`src/rtl/zlib_pkg.sv`:
```
// Shared definitions for the zlib Adler-32 sequencer and its checksum engine.
// Holds the FSM state encoding, checksum constants and the byte update helper.
package zlib_pkg;

   localparam int          DATA_WD        = 32;
   localparam int          ADLER_WAIT_CYC = 3;
   localparam int          ADLER_MOD      = 65521;
   localparam logic [31:0] ADLER_INIT     = 32'h0000_0001;

   typedef enum logic [2:0] {
      S_IDLE,
      S_ARM,
      S_FEED,
      S_WAIT,
      S_LWAIT,
      S_TRAIL
   } state_t;

   // One Adler-32 byte step; returns {s2, s1} reduced modulo 65521.
   function automatic logic [31:0] adler_step(
      input logic [15:0] s1,
      input logic [15:0] s2,
      input logic [7:0]  b
   );
      logic [16:0] a;
      logic [16:0] c;
      a = {1'b0, s1} + {9'd0, b};
      if (a >= 17'(ADLER_MOD)) a = a - 17'(ADLER_MOD);
      c = {1'b0, s2} + a;
      if (c >= 17'(ADLER_MOD)) c = c - 17'(ADLER_MOD);
      return {c[15:0], a[15:0]};
   endfunction

endpackage

```
`src/rtl/zlib_adler_ctrl_adler32.sv`:
```
// Byte-serial Adler-32 engine: first byte folds on the accept edge,
// the remaining three bytes on the following three cycles.
module zlib_adler_ctrl_adler32 (
   input  logic        clk,
   input  logic        rstn,
   input  logic        start,
   input  logic        val,
   input  logic [31:0] dat,
   input  logic        lst,
   output logic        rdy,
   output logic [31:0] sum,
   output logic        sum_vld
);
   import zlib_pkg::*;

   logic [15:0] s1;
   logic [15:0] s2;
   logic [23:0] rest;
   logic [1:0]  cnt;
   logic        lst_q;

   assign rdy     = (cnt == 2'd0);
   assign sum     = {s2, s1};
   assign sum_vld = lst_q && rdy;

   // Running sums, pending bytes of the current word and last-word flag.
   always_ff @(posedge clk or negedge rstn) begin
      if (!rstn) begin
         s1    <= ADLER_INIT[15:0];
         s2    <= ADLER_INIT[31:16];
         rest  <= '0;
         cnt   <= '0;
         lst_q <= 1'b0;
      end else if (start) begin
         s1    <= ADLER_INIT[15:0];
         s2    <= ADLER_INIT[31:16];
         rest  <= '0;
         cnt   <= '0;
         lst_q <= 1'b0;
      end else if (val) begin
         {s2, s1} <= adler_step(s1, s2, dat[31:24]);
         rest     <= dat[23:0];
         cnt      <= 2'd3;
         lst_q    <= lst;
      end else if (cnt != 2'd0) begin
         {s2, s1} <= adler_step(s1, s2, rest[23:16]);
         rest     <= {rest[15:0], 8'h00};
         cnt      <= cnt - 2'd1;
      end
   end

endmodule

```
`src/rtl/zlib_adler_ctrl.sv`:
```
// zlib stream sequencer: forwards payload words, paces the Adler-32 engine
// and appends the checksum trailer. Option: ZLIB_ADLER_CTRL_LEN_CNT_EN adds len_o.
module zlib_adler_ctrl #(
   parameter int DATA_WD  = 32,
   parameter int WAIT_CYC = 3
) (
   input  logic               clk,
   input  logic               rstn,
   input  logic               start_i,
   input  logic               in_val_i,
   output logic               in_rdy_o,
   input  logic [DATA_WD-1:0] in_dat_i,
   input  logic               in_lst_i,
   output logic               out_val_o,
   input  logic               out_rdy_i,
   output logic [DATA_WD-1:0] out_dat_o,
   output logic               out_lst_o,
   output logic               busy_o,
   output logic               done_o
`ifdef ZLIB_ADLER_CTRL_LEN_CNT_EN
   ,
   output logic [31:0]        len_o
`endif
);
   import zlib_pkg::*;

   localparam logic [1:0] CNT_LAST = 2'(WAIT_CYC - 1);

   state_t      state;
   logic [1:0]  cnt;
   logic        free;
   logic        acc;
   logic        ld_trl;
   logic        trl_hs;
   logic        eng_start;
   logic        eng_rdy;
   logic        eng_vld;
   logic [31:0] eng_dat;
   logic [31:0] eng_sum;

   assign free      = !out_val_o || out_rdy_i;
   assign in_rdy_o  = (state == S_FEED) && free;
   assign acc       = in_val_i && in_rdy_o;
   assign eng_start = (state == S_IDLE) && start_i;
   assign eng_dat   = (state == S_FEED) ? in_dat_i : '0;
   assign ld_trl    = (state == S_TRAIL) && eng_vld &&
                      !out_lst_o && free;
   assign trl_hs    = (state == S_TRAIL) && out_val_o &&
                      out_lst_o && out_rdy_i;

   zlib_adler_ctrl_adler32 u_adler32 (
      .clk     (clk),
      .rstn    (rstn),
      .start   (eng_start),
      .val     (acc),
      .dat     (eng_dat),
      .lst     (in_lst_i),
      .rdy     (eng_rdy),
      .sum     (eng_sum),
      .sum_vld (eng_vld)
   );

   // Frame FSM with the one-entry output register and status outputs.
   always_ff @(posedge clk or negedge rstn) begin
      if (!rstn) begin
         state     <= S_IDLE;
         cnt       <= '0;
         out_val_o <= 1'b0;
         out_dat_o <= '0;
         out_lst_o <= 1'b0;
         busy_o    <= 1'b0;
         done_o    <= 1'b0;
      end else begin
         done_o <= 1'b0;
         if (acc) begin
            out_val_o <= 1'b1;
            out_dat_o <= in_dat_i;
            out_lst_o <= 1'b0;
         end else if (ld_trl) begin
            out_val_o <= 1'b1;
            out_dat_o <= eng_sum;
            out_lst_o <= 1'b1;
         end else if (out_rdy_i) begin
            out_val_o <= 1'b0;
         end
         unique case (state)
            S_IDLE: begin
               if (start_i) begin
                  state  <= S_ARM;
                  busy_o <= 1'b1;
                  cnt    <= '0;
               end
            end
            S_ARM: begin
               if (eng_rdy) state <= S_FEED;
            end
            S_FEED: begin
               if (acc) begin
                  state <= in_lst_i ? S_LWAIT : S_WAIT;
                  cnt   <= '0;
               end
            end
            S_WAIT: begin
               if (cnt == CNT_LAST) begin
                  state <= S_FEED;
                  cnt   <= '0;
               end else begin
                  cnt <= cnt + 2'd1;
               end
            end
            S_LWAIT: begin
               if (cnt == CNT_LAST) begin
                  state <= S_TRAIL;
                  cnt   <= '0;
               end else begin
                  cnt <= cnt + 2'd1;
               end
            end
            S_TRAIL: begin
               if (trl_hs) begin
                  state     <= S_IDLE;
                  busy_o    <= 1'b0;
                  done_o    <= 1'b1;
                  out_lst_o <= 1'b0;
               end
            end
            default: state <= S_IDLE;
         endcase
      end
   end

`ifdef ZLIB_ADLER_CTRL_LEN_CNT_EN
   localparam logic [31:0] LEN_MAX = 32'hFFFF_FFFC;

   // Saturating payload byte count, cleared when a frame starts.
   always_ff @(posedge clk or negedge rstn) begin
      if (!rstn) begin
         len_o <= '0;
      end else if (eng_start) begin
         len_o <= '0;
      end else if (acc && (len_o != LEN_MAX)) begin
         len_o <= len_o + 32'd4;
      end
   end
`endif

endmodule

```
`config.mk`:
```
export PLATFORM = ihp-sg13g2
export DESIGN_NAME = zlib_adler_ctrl
export DESIGN_NICKNAME = d
export VERILOG_FILES = /design/src/rtl/zlib_pkg.sv /design/src/rtl/zlib_adler_ctrl_adler32.sv /design/src/rtl/zlib_adler_ctrl.sv
export SDC_FILE = /design/constraint.sdc
export NUM_CORES = 1
export LEC_CHECK = 0
export BUFFER_PORTS_ARGS = -buffer_cell sg13g2_buf_4
export CORE_MARGIN = 20
export CORE_UTILIZATION = 35
export CTS_CLUSTER_DIAMETER = 150
export DETAILED_ROUTE_END_ITERATION = 8
export PLACE_DENSITY = 0.51
export SLEW_MARGIN = 20
export SYNTH_ARGS = -nofsm -noshare
export SYNTH_HDL_FRONTEND = slang
export SYNTH_HIERARCHICAL = 1
export SYNTH_SLANG_ARGS = --single-unit
```
`constraint.sdc`:
```
create_clock -name clk -period 4.95 [get_ports clk]
set_input_delay 0.495 -clock clk [delete_from_list [all_inputs] [get_ports clk]]
set_output_delay 0.495 -clock clk [all_outputs]
set_load 0.03 [all_outputs]
```
# Word level (Yosys, flattened, before mapping)

Cells that the tools add are included.

Register bits: 100
Input port bits: 38
Output and inout port bits: 37

Add/subtract/negate cells: 10
Order comparisons: 4
Equal/unequal tests: 12
Muxes and demuxes: 50
Reductions and logical operators: 26

Operator list:

| cell                     | count |
|---|---|
| $mux W16                 | 8 |
| $mux W17                 | 7 |
| $mux W32                 | 3 |
| $mux W24                 | 3 |
| $ge A17 B16 Y1 const B   | 4 |
| $add A16 B17 Y17         | 2 |
| $add A16 B8 Y17          | 2 |
| $sub A17 B16 Y17 const B | 2 |
| $sub A16 B16 Y16 const B | 2 |
| $mux W3                  | 7 |
| $pmux W3 S6              | 1 |
| $mux W1                  | 13 |
| $mux W2                  | 6 |
| $logic_and A1 B1 Y1      | 10 |
| $ne A2 B2 Y1 const B     | 5 |
| $reduce_bool A3 Y1       | 3 |
| $reduce_bool A2 Y1       | 4 |
| $eq A3 B2 Y1 const B     | 2 |
| $eq A3 B3 Y1 const B     | 2 |
| $pmux W2 S3              | 1 |
| $reduce_and A3 Y1        | 2 |
| $reduce_and A6 Y1        | 1 |
| $eq A3 B1 Y1 const B     | 1 |
| $logic_not A3 Y1         | 1 |
| 9 further kinds          | 10 |

# Logic depth before layout (Yosys ltp)

Gate-level depths: netlist (run 1).

Word-level depth: 12
Gate-level depth with buffers: 35
Mapped depth without buffers: 24

# Cells and area by module

The synthesis (run 1) kept the hierarchy.

By module, submodules not included:

| module                  | instances | cells an instance | area an instance (sq um) | seq. area each (sq um) |
|---|---|---|---|---|
| zlib_adler_ctrl_adler32 | 1         | 1474              | 16575.0                  | 2890.3 |
| zlib_adler_ctrl         | 1         | 240               | 3819.9                   | 2008.5 |

# Worst setup path after synthesis (run 1)

No wires, ideal clock.

Path kind: register -> register
Start: reg state[2]
End: reg u_adler32.s2[1]
Setup time: 0.124 ns
Arrival time: 4.298 ns
Data required time: 4.826 ns
Slack: 0.528 ns
Stages on the path, launching flop included: 35
Buffers on the path: 10
Cells stage by stage: dfrbpq_1 -> buf_4 -> or2_1 -> nor2_2 -> buf_1 -> and2_1 -> buf_2 -> xnor2_1 -> mux2_1 -> a22oi_1 -> buf_1 -> a221oi_1 -> a22oi_1 -> buf_1 -> and4_1 -> buf_2 -> o21ai_1 -> and2_1 -> buf_1 -> a221oi_1 -> o21ai_1 -> buf_2 -> a21oi_1 -> nor3_1 -> or4_1 -> buf_1 -> nor3_1 -> and4_1 -> buf_2 -> a22oi_1 -> or3_1 -> a221oi_1 -> xnor2_1 -> nor3_1 -> or4_1

Longest elaborated chain between the ends: 12

Ends and longest elaborated chain:

| item                                                      | line                          | source |
|---|---|---|
| start: declaration                                        | zlib_adler_ctrl.sv:29         | `state_t state;` |
| start signal: assignment                                  | zlib_adler_ctrl.sv:99         | `state <= in_lst_i ? S_LWAIT : S_WAIT;` |
| $eq A3 B2 Y1 (*)                                          | zlib_adler_ctrl.sv:45         | `assign eng_dat = (state == S_FEED) ? in_dat_i : '0;` |
| $mux W32 (*)                                              | zlib_adler_ctrl.sv:45         |  |
| net eng_dat[26]                                           | zlib_adler_ctrl.sv:38         | `logic [31:0] eng_dat;` |
| $add A16 B8 Y17 (*)                                       | zlib_pkg.sv:27                | `a = {1'b0, s1} + {9'd0, b};` |
| $sub A17 B16 Y17 / $ge A17 B16 Y1 (equally long branches) | zlib_pkg.sv:28                | `if (a >= 17'(ADLER_MOD)) a = a - 17'(ADLER_MOD);` |
| $mux W17 (*)                                              | zlib_pkg.sv:28                |  |
| $mux W17 (*)                                              | zlib_adler_ctrl_adler32.sv:40 | `end else if (val) begin` |
| $mux W17 (*)                                              | zlib_adler_ctrl_adler32.sv:34 | `end else if (start) begin` |
| $add A16 B17 Y17 (*)                                      | zlib_pkg.sv:29                | `c = {1'b0, s2} + a;` |
| $ge A17 B16 Y1 / $sub A16 B16 Y16 (equally long branches) | zlib_pkg.sv:30                | `if (c >= 17'(ADLER_MOD)) c = c - 17'(ADLER_MOD);` |
| $mux W16 (*)                                              | zlib_pkg.sv:30                |  |
| $mux W16 (*)                                              | zlib_adler_ctrl_adler32.sv:40 |  |
| $mux W16 (*)                                              | zlib_adler_ctrl_adler32.sv:34 |  |
| end signal: assignment                                    | zlib_adler_ctrl_adler32.sv:36 | `s2 <= ADLER_INIT[31:16];` |
| end signal: assignment                                    | zlib_adler_ctrl_adler32.sv:41 | `{s2, s1} <= adler_step(s1, s2, dat[31:24]);` |
| end signal: assignment                                    | zlib_adler_ctrl_adler32.sv:46 | `{s2, s1} <= adler_step(s1, s2, rest[23:16]);` |
| end: declaration                                          | zlib_adler_ctrl_adler32.sv:17 | `logic [15:0] s2;` |

Mark *: on every way through the listed nets, which the timed path passes. The rest lies on a longest branch. The select of a mux whose other input is x is not followed.
A chain may end at the register's enable or synchronous reset.

# Final worst setup path (run 1)

Start: reg state[0]
End: reg u_adler32.s2[1]

Longest elaborated chain between the ends: 12

Ends and longest elaborated chain:

| item                                                      | line |
|---|---|
| $eq A3 B2 Y1 (*)                                          | zlib_adler_ctrl.sv:45 |
| $mux W32 (*)                                              | zlib_adler_ctrl.sv:45 |
| net eng_dat[25]                                           | zlib_adler_ctrl.sv:38 |
| $add A16 B8 Y17 (*)                                       | zlib_pkg.sv:27 |
| $sub A17 B16 Y17 / $ge A17 B16 Y1 (equally long branches) | zlib_pkg.sv:28 |
| $mux W17 (*)                                              | zlib_pkg.sv:28 |
| $mux W17 (*)                                              | zlib_adler_ctrl_adler32.sv:40 |
| $mux W17 (*)                                              | zlib_adler_ctrl_adler32.sv:34 |
| $add A16 B17 Y17 (*)                                      | zlib_pkg.sv:29 |
| $sub A16 B16 Y16 / $ge A17 B16 Y1 (equally long branches) | zlib_pkg.sv:30 |
| $mux W16 (*)                                              | zlib_pkg.sv:30 |
| $mux W16 (*)                                              | zlib_adler_ctrl_adler32.sv:40 |
| $mux W16 (*)                                              | zlib_adler_ctrl_adler32.sv:34 |

Marked as above.

==> metrics.cfg, run 1 <==
[cells_and_area]
fin_nets = 1924
area_delta_synth_final_pct = 11.9
drive_above_1_share = 0.0791
num-fill-cells = 3855
diodes = 0
layout_common_cells = buf_1 (210), nor2_1 (194), o21ai_1 (151)
layout_commonest_cell = buf_1

[logic_synthesis]
synth-xor-area-share = 0.0762
synthMuxAreaShare = 0.0260
synth_area_leaders = dfrbpq_1 (24%), nor2_1 (7.0%), o21ai_1 (6.7%)
yosys_warnings = 4
synth-seq-cells = 100
yosys.area.top_type = dfrbpq_1
synth.avg_cell_area_sq_um = 11.9
synth-compound-area-share = 0.217
synth_top_area_frac = 0.240
yosysSeqAreaShare = 0.240
synth_comb_area_leader = simple AND/OR/NAND/NOR gates
synth_nets = 1752
ys_types = 37
synth_simple_gate_area_frac = 0.353
synth_area_sq_mm = 0.0204
syn_inst = 1714

[floorplanning]
rows = 63
start_util = 0.355
pin_count = 75
die_w_um = 281
core-area_sq_mm = 0.0574
chipHeight_um = 281
tap_cells = 0
dieArea_sq_mm = 0.0792

[clock_network]
cts_tree = built
cts.clk_slew.worst_paths_ns = 0.03
cts_buffers = 17
cts_buffer_depth = 2
clock-sinks = 100
htreeDepth = 4
cts_root_buf = buf_8
clk_latency_ns = 0.32

[power]
pwr_density_cell_mw_per_mm2 = 126
p_int_mw = 1.95
switching_power_mw = 0.912
p_clk_frac = 0.265
leakagePower_nw = 2230
ir_drop_mv = 4.72
p_comb_frac = 0.341
sw_frac_of_total = 0.318
p_seq_frac = 0.394

[timing]
hold_viol_final = 0
rsz0062_at_grt = true
post-route-period-util = 0.939
drv_fanout = 1
skew_ns = 0.0272
setup_viol = 0
layout_setup_ws_ns = 0.300
worst_pin_slew_ns = 0.811
slew_violations = 0
max_freq_ghz = 0.215
period_minus_slack_ns = 4.65
slew_headroom = 0.677
setup_tns_ns = 0

[run]
maxCapViolations = 0

[worst_setup_path]
cp_max_fo = 7
cp_slowest_cell = or4_1
cp.required_ns = 5.13
end_kind = register
critical_path.startpoint_type = register
rr_startpoint = state[0]$_DFFE_PN0P_
worstRegToRegCells = 29
r2r_setup_slack_ns = 0.30
crit_arrival_ns = 4.83
reg2reg_to = u_adler32/s2[1]$_DFFE_PN0P_
critical_path.max_stage_delay_ns = 0.28
critical_path_class = register to register

[global_route]
first_global_vias = 12600
antenna_found_initial = 0
overflow = 0
grt_pass1_wl_mm = 90.7
grt_max_degree = 17
globalRouteTotalUtil = 0.0990

[min_path]
hold_class = register to register
min_from = out_dat_o[10]$_DFFE_PN0P_
hold_end = out_dat_o[10]$_DFFE_PN0P_
hold_depth = 2

[route]
drt_iter0_markers = 878
drtAntennaViolNets = 0
drc_errors = 0
vias = 13200
firstDrtPassIters = 5
viasPerCell = 6.95
wl_mm = 61.4
wl_per_cell_um = 32.4

[placement]
place.gp.congestion = 0.524
dp_hpwl_mm = 50.8
numPortBuffers = 74
place_ws_ns = 0.0321

[status]
violations = fanout limit
status = finished with violations

worst max-delay path: cells and delay by family, from the launching register on:
family / cells / cell delay, ns
DFF: 1 / 0.19
and+or+nand+nor: 16 / 2.55
AOI/OAI and AO/OA: 7 / 0.93
xor gates and xnor gates: 1 / 0.14
buffers and inverters: 5 / 0.69
power by group through the flow:
stage	sequential, mW	combinational, mW	clock (mW)
2_1_floorplan	1.11	0.688	0
3_3_place_gp	1.14	0.907	0
3_5_place_dp	1.14	0.911	0
4_1_cts	1.13	0.918	0.768
5_1_grt	1.13	1.07	0.807
6_report	1.13	0.979	0.760
cell families (layout without fill, tap and decap cells):
group | after synthesis | count (layout)
compound gates | 434 | 434
xor+xnor | 107 | 107
flops | 100 | 100
mux | 29 | 29
simple gates | 806 | 806
buf+inv | 238 | 420
Yosys cell counts, drive strengths merged:
cell type / number
a21o: 35
a21oi: 139
a221oi: 40
a22oi: 69
and2: 94
and3: 21
and4: 10
buf: 155
dfrbpq: 100
inv: 83
mux2: 29
nand2: 150
nand2b: 29
nand3: 56
nand3b: 10
nand4: 37
nor2: 201
nor2b: 32
nor3: 57
nor4: 29
o21ai: 151
or2: 40
or3: 17
or4: 23
xnor2: 83
xor2: 24
flip-flops by register name, indices dropped and copies added, names as in the netlist:
name and count:
done_o 1, out_val_o 1, busy_o 1, u_adler32/s1 16, u_adler32/cnt 2, u_adler32/s2 16
state 3, u_adler32/lst_q 1, cnt 2, u_adler32/rest 24, out_dat_o 32, out_lst_o 1
routing by layer:
layer	GRT usage	up-vias	wire length [um]
Metal2	0.240	6283	30100
Metal4	0.00157	8	3270
Metal5	0	-	109
Metal1	-	6372	-
Metal3	0.163	515	28000
repair_timing:
action	in CTS	in global routing
setup endpoints to repair	0	16
setup buffers	0	51
hold buffers	0	0
gates resized for setup	0	25
metrics by stage:
| stage | std cells | power (mW) | cell area [sq um] | hold WS [ns] | utilization |
|---|---|---|---|---|---|
| after CTS | 1845 | 2.82 | 22300 | 0.305 | 0.388 |
| after global placement | 1816 | 2.05 | 21500 | 0.293 | 0.374 |
| after global routing | 1896 | 3.01 | 22800 | 0.298 | 0.398 |
| after floorplan | 1714 | 1.80 | 20400 | 0.282 | - |
| final | 1896 | 2.87 | 22800 | 0.300 | 0.398 |
| after detailed placement | 1816 | 2.05 | 21500 | 0.294 | 0.374 |
layout make-up:
cell class	instances	area (sq um)	area share
clock inverters	12	65.3	0.00286
inverters	83	452	0.0198
flip-flops and latches	100	4900	0.215
clock buffers	17	749	0.0328
repair buffers	308	2850	0.125
multi-input cells	1376	13800	0.605
worst max-delay path by stage:
stage                         start                           to  slack, ns  depth (start not counted)
3_3_place_gp           in_dat_i[26]  u_adler32/s2[6]$_DFFE_PN0P_       0.14                         26
5_1_grt        state[0]$_DFFE_PN0P_  u_adler32/s2[6]$_DFFE_PN0P_      -0.05                         30
4_1_cts        state[0]$_DFFE_PN0P_  u_adler32/s2[5]$_DFFE_PN0P_       0.05                         27
6_report       state[0]$_DFFE_PN0P_  u_adler32/s2[1]$_DFFE_PN0P_       0.30                         29
3_5_place_dp           in_dat_i[26]  u_adler32/s2[5]$_DFFE_PN0P_       0.03                         25
2_1_floorplan  state[2]$_DFFE_PN0P_  u_adler32/s2[1]$_DFFE_PN0P_       0.53                         34
Power figures use the tool's default switching activity.
==> inputs of run 2 (changes only) <==
--- a/config.mk
+++ b/config.mk
@@ -14,5 +14,4 @@
 export SLEW_MARGIN = 20
 export SYNTH_ARGS = -nofsm -noshare
 export SYNTH_HDL_FRONTEND = slang
-export SYNTH_HIERARCHICAL = 1
 export SYNTH_SLANG_ARGS = --single-unit
==> run 2 against run 1 <==
Effect of this change:
- the run still ends with fanout limit unresolved
- sequential share of layout area decreased by 0.84 points
- synthesized cell count increased by 7.9%
- total power is 120% higher
- via count is 4.7% higher
- sequential cell count stayed put
- worst hold slack worse by 0.0074 ns
- critical endpoint is now u_adler32.s2[1]$_DFFE_PN0P_
==> metrics.cfg, run 2 <==
[status]
status = finished with violations  ; unchanged
violations = fanout limit  ; unchanged

[timing]
slew_violations = 0  ; unchanged
hold_viol_final = 0  ; unchanged
max_freq_ghz = 0.214  ; was 0.215 GHz
slew_headroom = 0.643  ; was 0.677
post-route-period-util = 0.943  ; was 0.939
worst_pin_slew_ns = 0.895  ; was 0.811 ns
fin_hold_ws_ns = 0.293  ; was 0.300 ns
drv_fanout = 1  ; unchanged
skew_ns = 0.00871  ; was 0.0272 ns
period_minus_slack_ns = 4.67  ; was 4.65 ns
setup_viol = 0  ; unchanged

[cells_and_area]
num-fill-cells = 4171  ; was 3855
largest_register_ffs = 32  ; unchanged
area_delta_synth_final_pct = 7.06  ; was 11.9%
drive_above_1_share = 0.0871  ; was 0.0791
fin_nets = 2003  ; was 1924
seq_area_sq_mm = 0.00490  ; unchanged
design_area_sq_mm = 0.0237  ; was 0.0228 sq mm
finalNonFillerCells = 1975  ; was 1896
multi_input_comb_area_sq_mm = 0.0141  ; was 0.0138 sq mm
diodes = 0  ; unchanged
regMostFlops = out_dat_o  ; unchanged
layout_commonest_cell = buf_1  ; unchanged
layout_common_cells = buf_1 (238), o21ai_1 (158), nand2_1 (154)  ; was buf_1 (210), nor2_1 (194), o21ai_1 (151)
fin_util = 0.384  ; was 0.398
largestRegisters = out_dat_o (32), u_adler32.rest (24)  ; was out_dat_o (32), u_adler32/rest (24)

[logic_synthesis]
yosys_warnings = 1  ; was 4
synth_area_leaders = dfrbpq_1 (22%), o21ai_1 (6.5%), a22oi_1 (5.6%)  ; was dfrbpq_1 (24%), nor2_1 (7.0%), o21ai_1 (6.7%)
synth_top_area_frac = 0.221  ; was 0.240
yosys.area.top_type = dfrbpq_1  ; unchanged
synthFlopType = dfrbpq_1  ; unchanged
synth_most_common_cell = o21ai_1  ; was nor2_1
synth.avg_cell_area_sq_um = 12.0  ; was 11.9 sq um
syn_inst = 1849  ; was 1714
synth-seq-cells = 100  ; unchanged
synth_nets = 1887  ; was 1752
ys_types = 41  ; was 37
yosysSeqAreaShare = 0.221  ; was 0.240
synth_area_sq_mm = 0.0222  ; was 0.0204 sq mm
yosys-top-cells-count = o21ai_1 (158), nand2_1 (155), buf_1 (145)  ; was nor2_1 (198), o21ai_1 (151), nand2_1 (150)

[worst_setup_path]
end_kind = register  ; unchanged
cp_slowest_cell = or4_1  ; unchanged
critical_path.max_stage_delay_ns = 0.29  ; was 0.28 ns
cp.required_ns = 5.14  ; was 5.13 ns
critical_path.startpoint_type = register  ; unchanged
crit_arrival_ns = 4.86  ; was 4.83 ns
critical_path_class = register to register  ; unchanged
cp_max_fo = 7  ; unchanged
crit_top_cell = a221oi_1

[placement]
dp_cells = 1922  ; was 1816
place.gp.congestion = 0.576  ; was 0.524
dp_hpwl_mm = 54.5  ; was 50.8 mm
place_area_sq_mm = 0.0227  ; was 0.0215 sq mm
numPortBuffers = 74  ; unchanged

[route]
vias = 13800  ; was 13200
firstDrtPassIters = 5  ; unchanged
drt_iter0_markers = 959  ; was 878
wl_mm = 65.9  ; was 61.4 mm
viasPerCell = 6.98  ; was 6.95
dr_wl_metal3_mm = 31.4  ; was 28.0 mm
drc_errors = 0  ; unchanged
drt-metal2-wl_mm = 30.6  ; was 30.1 mm
drtAntennaViolNets = 0  ; unchanged
wl_metal4_mm = 3.74  ; was 3.27 mm
wl_per_cell_um = 33.4  ; was 32.4 um

[clock_network]
cts.clk_slew.worst_paths_ns = 0.03  ; about the same
cts_tree = built  ; unchanged
cts_root_buf = buf_8  ; unchanged
cts_buffers = 17  ; unchanged
cts_buffer_depth = 2  ; unchanged
clk_latency_ns = 0.31  ; was 0.32 ns
hold_buffers = 0  ; unchanged
htreeDepth = 4  ; unchanged
clock-sinks = 100  ; unchanged

[power]
ir_drop_mv = 8.06  ; was 4.72 mV
pwr_density_cell_mw_per_mm2 = 269  ; was 126 mW/mm^2
leakagePower_nw = 2450  ; was 2230 nW

[global_route]
first_global_vias = 13400  ; was 12600
grt_max_degree = 17  ; unchanged
globalRouteTotalUtil = 0.0991  ; was 0.0990
antenna_found_initial = 0  ; unchanged
overflow = 0  ; unchanged
grt_pass1_wl_mm = 96.5  ; was 90.7 mm

[floorplanning]
rows = 65  ; was 63
pin_count = 75  ; unchanged
start_util = 0.359  ; was 0.355
chipHeight_um = 292  ; was 281 um
core-area_sq_mm = 0.0618  ; was 0.0574 sq mm
dieArea_sq_mm = 0.0851  ; was 0.0792 sq mm
die_w_um = 292  ; was 281 um
tap_cells = 0  ; unchanged

[min_path]
hold_class = register to register  ; unchanged

[run]
maxCapViolations = 0  ; unchanged

## run 2: cell count changes after synthesis, sizes merged, moves of 33 or more
cell   delta
and2     -36
buf     +100
a21oi    -34
nor2     -67
nand3    +33
inv      +44
a22oi    +45
## run 2: worst max-delay path, delay by kind of cell (launching register included)
kind | cells | cell delay [ns]
buffers and inverters | 5 | 0.73
AND/OR/NAND/NOR | 10 | 1.81
AO/OA/AOI/OAI | 11 | 1.60
flip-flops | 1 | 0.21
multiplexers | 1 | 0.25
## run 2: logic make-up (layout without fill, tap and decap cells)
logic type | Yosys count | after routing | synth area share
AOI/OAI and AO/OA | 478 | 478 | 0.227
DFF | 100 | 100 | 0.221
buffers and inverters | 382 | 508 | 0.143
xor gates and xnor gates | 100 | 100 | 0.0655
muxes | 37 | 37 | 0.0304
and+or+nand+nor | 752 | 752 | 0.313
## run 2: metrics by stage
stage | setup slack, ns | setup TNS (ns) | power (mW)
finish | 0.283 | 0 | 6.38
global route | -0.0312 | -0.0383 | 6.80
CTS | 0.157 | 0 | 6.29
detailed placement | 0.119 | 0 | 5.48
global placement | 0.204 | 0 | 5.47
floorplan | 0.746 | 0 | 4.47
## run 2: where the power goes
group	internal [mW]	total [mW]	switching, mW
clock	0.492	0.785	0.291
sequential	1.53	1.70	0.173
combinational	1.46	3.89	2.43
## run 2: timing repair
item                                    in CTS  in global routing
endpoints found under the hold margin        0                  0
endpoints found under the setup margin       0                 15
gates resized for setup                      0                  9
setup buffers                                0                 24
## run 2: worst paths after layout
kind / to / cells past startpoint / start / slack (ns)
max: u_adler32.s2[1]$_DFFE_PN0P_ / 27 / u_adler32.rest[17]$_DFFE_PN0P_ / 0.28
min: busy_o$_DFFE_PN0P_ / 2 / busy_o$_DFFE_PN0P_ / 0.29
max reg2reg: u_adler32.s2[1]$_DFFE_PN0P_ / 27 / u_adler32.rest[17]$_DFFE_PN0P_ / 0.28
min reg2reg: busy_o$_DFFE_PN0P_ / 2 / busy_o$_DFFE_PN0P_ / 0.29
max in group asynchronous: out_dat_o[19]$_DFFE_PN0P_ / 6 / rstn / 3.35
min in group asynchronous: out_dat_o[23]$_DFFE_PN0P_ / 1 / rstn / 0.39
## run 2: final cells by class
cell class / instances / area share
multi-input combinational: 1367 / 0.595
sequential: 100 / 0.206
timing repair buffer: 352 / 0.136
clock buffer: 17 / 0.0316
inverter: 127 / 0.0293
clock inverter: 12 / 0.00275
## run 2: layer usage
| metal | part of all wire | vias to the layer above | track usage |
|---|---|---|---|
| Metal1 | - | 6716 | - |
| Metal2 | 0.46 | 6529 | 0.223 |
| Metal5 | 0.0025 | - | 0 |
| Metal3 | 0.48 | 531 | 0.172 |
| Metal4 | 0.057 | 17 | 0.00632 |
==> inputs of run 3 (changes only) <==
--- a/config.mk
+++ b/config.mk
@@ -6,6 +6,7 @@
 export NUM_CORES = 1
 export LEC_CHECK = 0
 export BUFFER_PORTS_ARGS = -buffer_cell sg13g2_buf_4
+export CORE_ASPECT_RATIO = 1.75
 export CORE_MARGIN = 20
 export CORE_UTILIZATION = 35
 export CTS_CLUSTER_DIAMETER = 150
==> constraint.sdc (replaced) <==
create_clock -name clk -period 5.7 [get_ports clk]
set_input_delay 0.57 -clock clk [delete_from_list [all_inputs] [get_ports clk]]
set_output_delay 0.57 -clock clk [all_outputs]
set_load 0.03 [all_outputs]
==> run 3 against run 2 <==
Effect of this change:
- the flow still finishes with violations (fanout limit)
- worst hold slack better by 0.0048 ns
- worst setup slack better by 0.14 ns
- sequential share of layout area up 0.84 points
- critical path depth unchanged
- final cell count down 5.7%
- via count up 1.5%
- critical endpoint is now u_adler32.s2[3]$_DFFE_PN0P_
- highest routed layer unchanged
- routed wire length up 3.0%
- non-clock buffer count down 113
- register-to-register slack better by 0.14 ns
==> metrics.cfg, run 3 (synthesis gave the netlist of run 2 again) <==
[cells_and_area]
num-fill-cells = 4264  ; was 4171
diodes = 0  ; unchanged
area_delta_synth_final_pct = 2.90  ; was 7.06%
largestRegisters = out_dat_o (32), u_adler32.rest (24)  ; unchanged
seq_area_sq_mm = 0.00490  ; unchanged
regMostFlops = out_dat_o  ; unchanged
fin_nets = 1890  ; was 2003
layout_commonest_cell = buf_1  ; unchanged
layout_common_cells = buf_1 (162), o21ai_1 (158), nand2_1 (154)  ; was buf_1 (238), o21ai_1 (158), nand2_1 (154)
drive_above_1_share = 0.0725  ; was 0.0871
design_area_sq_mm = 0.0228  ; was 0.0237 sq mm
finalNonFillerCells = 1862  ; was 1975
multi_input_comb_area_sq_mm = 0.0141  ; about the same
largest_register_ffs = 32  ; unchanged

[timing]
hold_viol_final = 0  ; unchanged
slew_headroom = 0.560  ; was 0.643
period_minus_slack_ns = 5.27  ; was 4.67 ns
rsz0062_at_grt = false
max_freq_ghz = 0.190  ; was 0.214 GHz
setup_tns_ns = 0  ; unchanged
slew_violations = 0  ; unchanged
skew_ns = 0.0308  ; was 0.00871 ns
worst_pin_slew_ns = 1.10  ; was 0.895 ns
post-route-period-util = 0.925  ; was 0.943
drv_fanout = 1  ; unchanged
setup_viol = 0  ; unchanged

[power]
p_int_mw = 2.92  ; was 3.48 mW
p_comb_frac = 0.596  ; was 0.610
pwr_density_cell_mw_per_mm2 = 237  ; was 269 mW/mm^2
total_power_mw = 5.40  ; was 6.38 mW
leakagePower_nw = 2550  ; was 2450 nW
ir_drop_mv = 7.10  ; was 8.06 mV
p_seq_frac = 0.279  ; was 0.267
switching_power_mw = 2.48  ; was 2.90 mW
p_clk_frac = 0.125  ; was 0.123
sw_frac_of_total = 0.459  ; was 0.454

[clock_network]
cts.clk_slew.worst_paths_ns = 0.03  ; about the same
cts_buffer_depth = 2  ; unchanged
hold_buffers = 0  ; unchanged
cts_tree = built  ; unchanged
clock-sinks = 100  ; unchanged
cts_buffers = 17  ; unchanged
clk_latency_ns = 0.24  ; was 0.31 ns
htreeDepth = 4  ; unchanged
cts_root_buf = buf_16  ; was buf_8

[status]
violations = fanout limit  ; unchanged
status = finished with violations  ; unchanged

[global_route]
grt_max_degree = 17  ; unchanged
antenna_found_initial = 0  ; unchanged
globalRouteTotalUtil = 0.103  ; was 0.0991
first_global_vias = 12500  ; was 13400
grt_pass1_wl_mm = 97.8  ; was 96.5 mm
overflow = 0  ; unchanged

[route]
wl_per_cell_um = 36.4  ; was 33.4 um
drt_iter0_markers = 1368  ; was 959
viasPerCell = 7.52  ; was 6.98
wl_mm = 67.9  ; was 65.9 mm
drc_errors = 0  ; unchanged
drtAntennaViolNets = 0  ; unchanged
vias = 14000  ; was 13800
firstDrtPassIters = 5  ; unchanged

[placement]
dp_hpwl_mm = 57.3  ; was 54.5 mm
place_area_sq_mm = 0.0219  ; was 0.0227 sq mm
numPortBuffers = 74  ; unchanged
place.gp.congestion = 0.531  ; was 0.576
dp_cells = 1831  ; was 1922

[worst_setup_path]
critical_path_class = register to register  ; unchanged
rr_startpoint = u_adler32.s1[0]$_DFFE_PN1P_  ; was u_adler32.rest[17]$_DFFE_PN0P_
r2r_setup_slack_ns = 0.43  ; was 0.28 ns
cp.required_ns = 5.83  ; was 5.14 ns
cp_max_fo = 8  ; was 7
cp_slowest_cell = xor2_1  ; was or4_1
end_kind = register  ; unchanged
startpoint = u_adler32.s1[0]$_DFFE_PN1P_  ; was u_adler32.rest[17]$_DFFE_PN0P_
critical_path.max_stage_delay_ns = 0.32  ; was 0.29 ns
critical_path.startpoint_type = register  ; unchanged
crit_top_cell = buf_1  ; was a221oi_1
crit_arrival_ns = 5.40  ; was 4.86 ns

[min_path]
min_from = busy_o$_DFFE_PN0P_  ; unchanged
hold_class = register to register  ; unchanged

[floorplanning]
dieArea_sq_mm = 0.0859  ; was 0.0851 sq mm
tap_cells = 0  ; unchanged
die_w_um = 230  ; was 292 um
pin_count = 75  ; unchanged
core-area_sq_mm = 0.0625  ; was 0.0618 sq mm
chipHeight_um = 373  ; was 292 um
rows = 87  ; was 65
start_util = 0.355  ; was 0.359

[run]
maxCapViolations = 0  ; unchanged

[run 3: worst max-delay path, delay by kind of cell, from the launching register on]
family | cells | cell delay [ns]
AO/OA/AOI/OAI | 11 | 1.78
AND/OR/NAND/NOR | 9 | 1.65
buffers and inverters | 5 | 0.93
XOR/XNOR | 1 | 0.32
flip-flops | 1 | 0.27
multiplexers | 1 | 0.22
[run 3: area by class of cell]
| class | count | share of cell area |
|---|---|---|
| Sequential cell | 100 | 0.215 |
| Multi-Input combinational cell | 1367 | 0.618 |
| Timing Repair Buffer | 239 | 0.0998 |
| Clock inverter | 12 | 0.00286 |
| Clock buffer | 17 | 0.0338 |
| Inverter | 127 | 0.0305 |
[run 3: stage by stage]
| stage | utilization | hold WS [ns] | setup slack [ns] |
|---|---|---|---|
| after CTS | 0.365 | 0.299 | 0.415 |
| after global placement | 0.351 | 0.286 | 0.459 |
| after floorplan | - | 0.277 | 1.50 |
| final | 0.365 | 0.298 | 0.425 |
| after detailed placement | 0.351 | 0.290 | 0.422 |
| after global routing | 0.365 | 0.313 | 0.0144 |
[run 3: worst paths after layout]
path / to / cells after the start
max: u_adler32.s2[3]$_DFFE_PN0P_ / 27
min: busy_o$_DFFE_PN0P_ / 2
max reg2reg: u_adler32.s2[3]$_DFFE_PN0P_ / 27
min reg2reg: busy_o$_DFFE_PN0P_ / 2
max in group asynchronous: u_adler32.s2[4]$_DFFE_PN0P_ / 6
min in group asynchronous: out_dat_o[29]$_DFFE_PN0P_ / 1
[run 3: timing repair]
| item | CTS | global route |
|---|---|---|
| setup endpoints to repair | 0 | 9 |
| resized for setup | 0 | 4 |
| setup buffers | 0 | 2 |
[run 3: layer usage]
metal   GRT usage  part of all wire  wire length (um)
Metal2      0.299              0.54             37000
Metal3      0.121              0.34             23100
Metal4     0.0118              0.11              7790
Metal5          0           0.00034                23
[run 3: power groups by stage]
stage	clock network, mW	registers (mW)	logic, mW
after floorplan	0	1.50	2.38
after global placement	0	1.51	3.16
after detailed placement	0	1.51	3.17
after CTS	0.683	1.51	3.19
after global routing	0.716	1.53	3.52
final	0.673	1.51	3.22
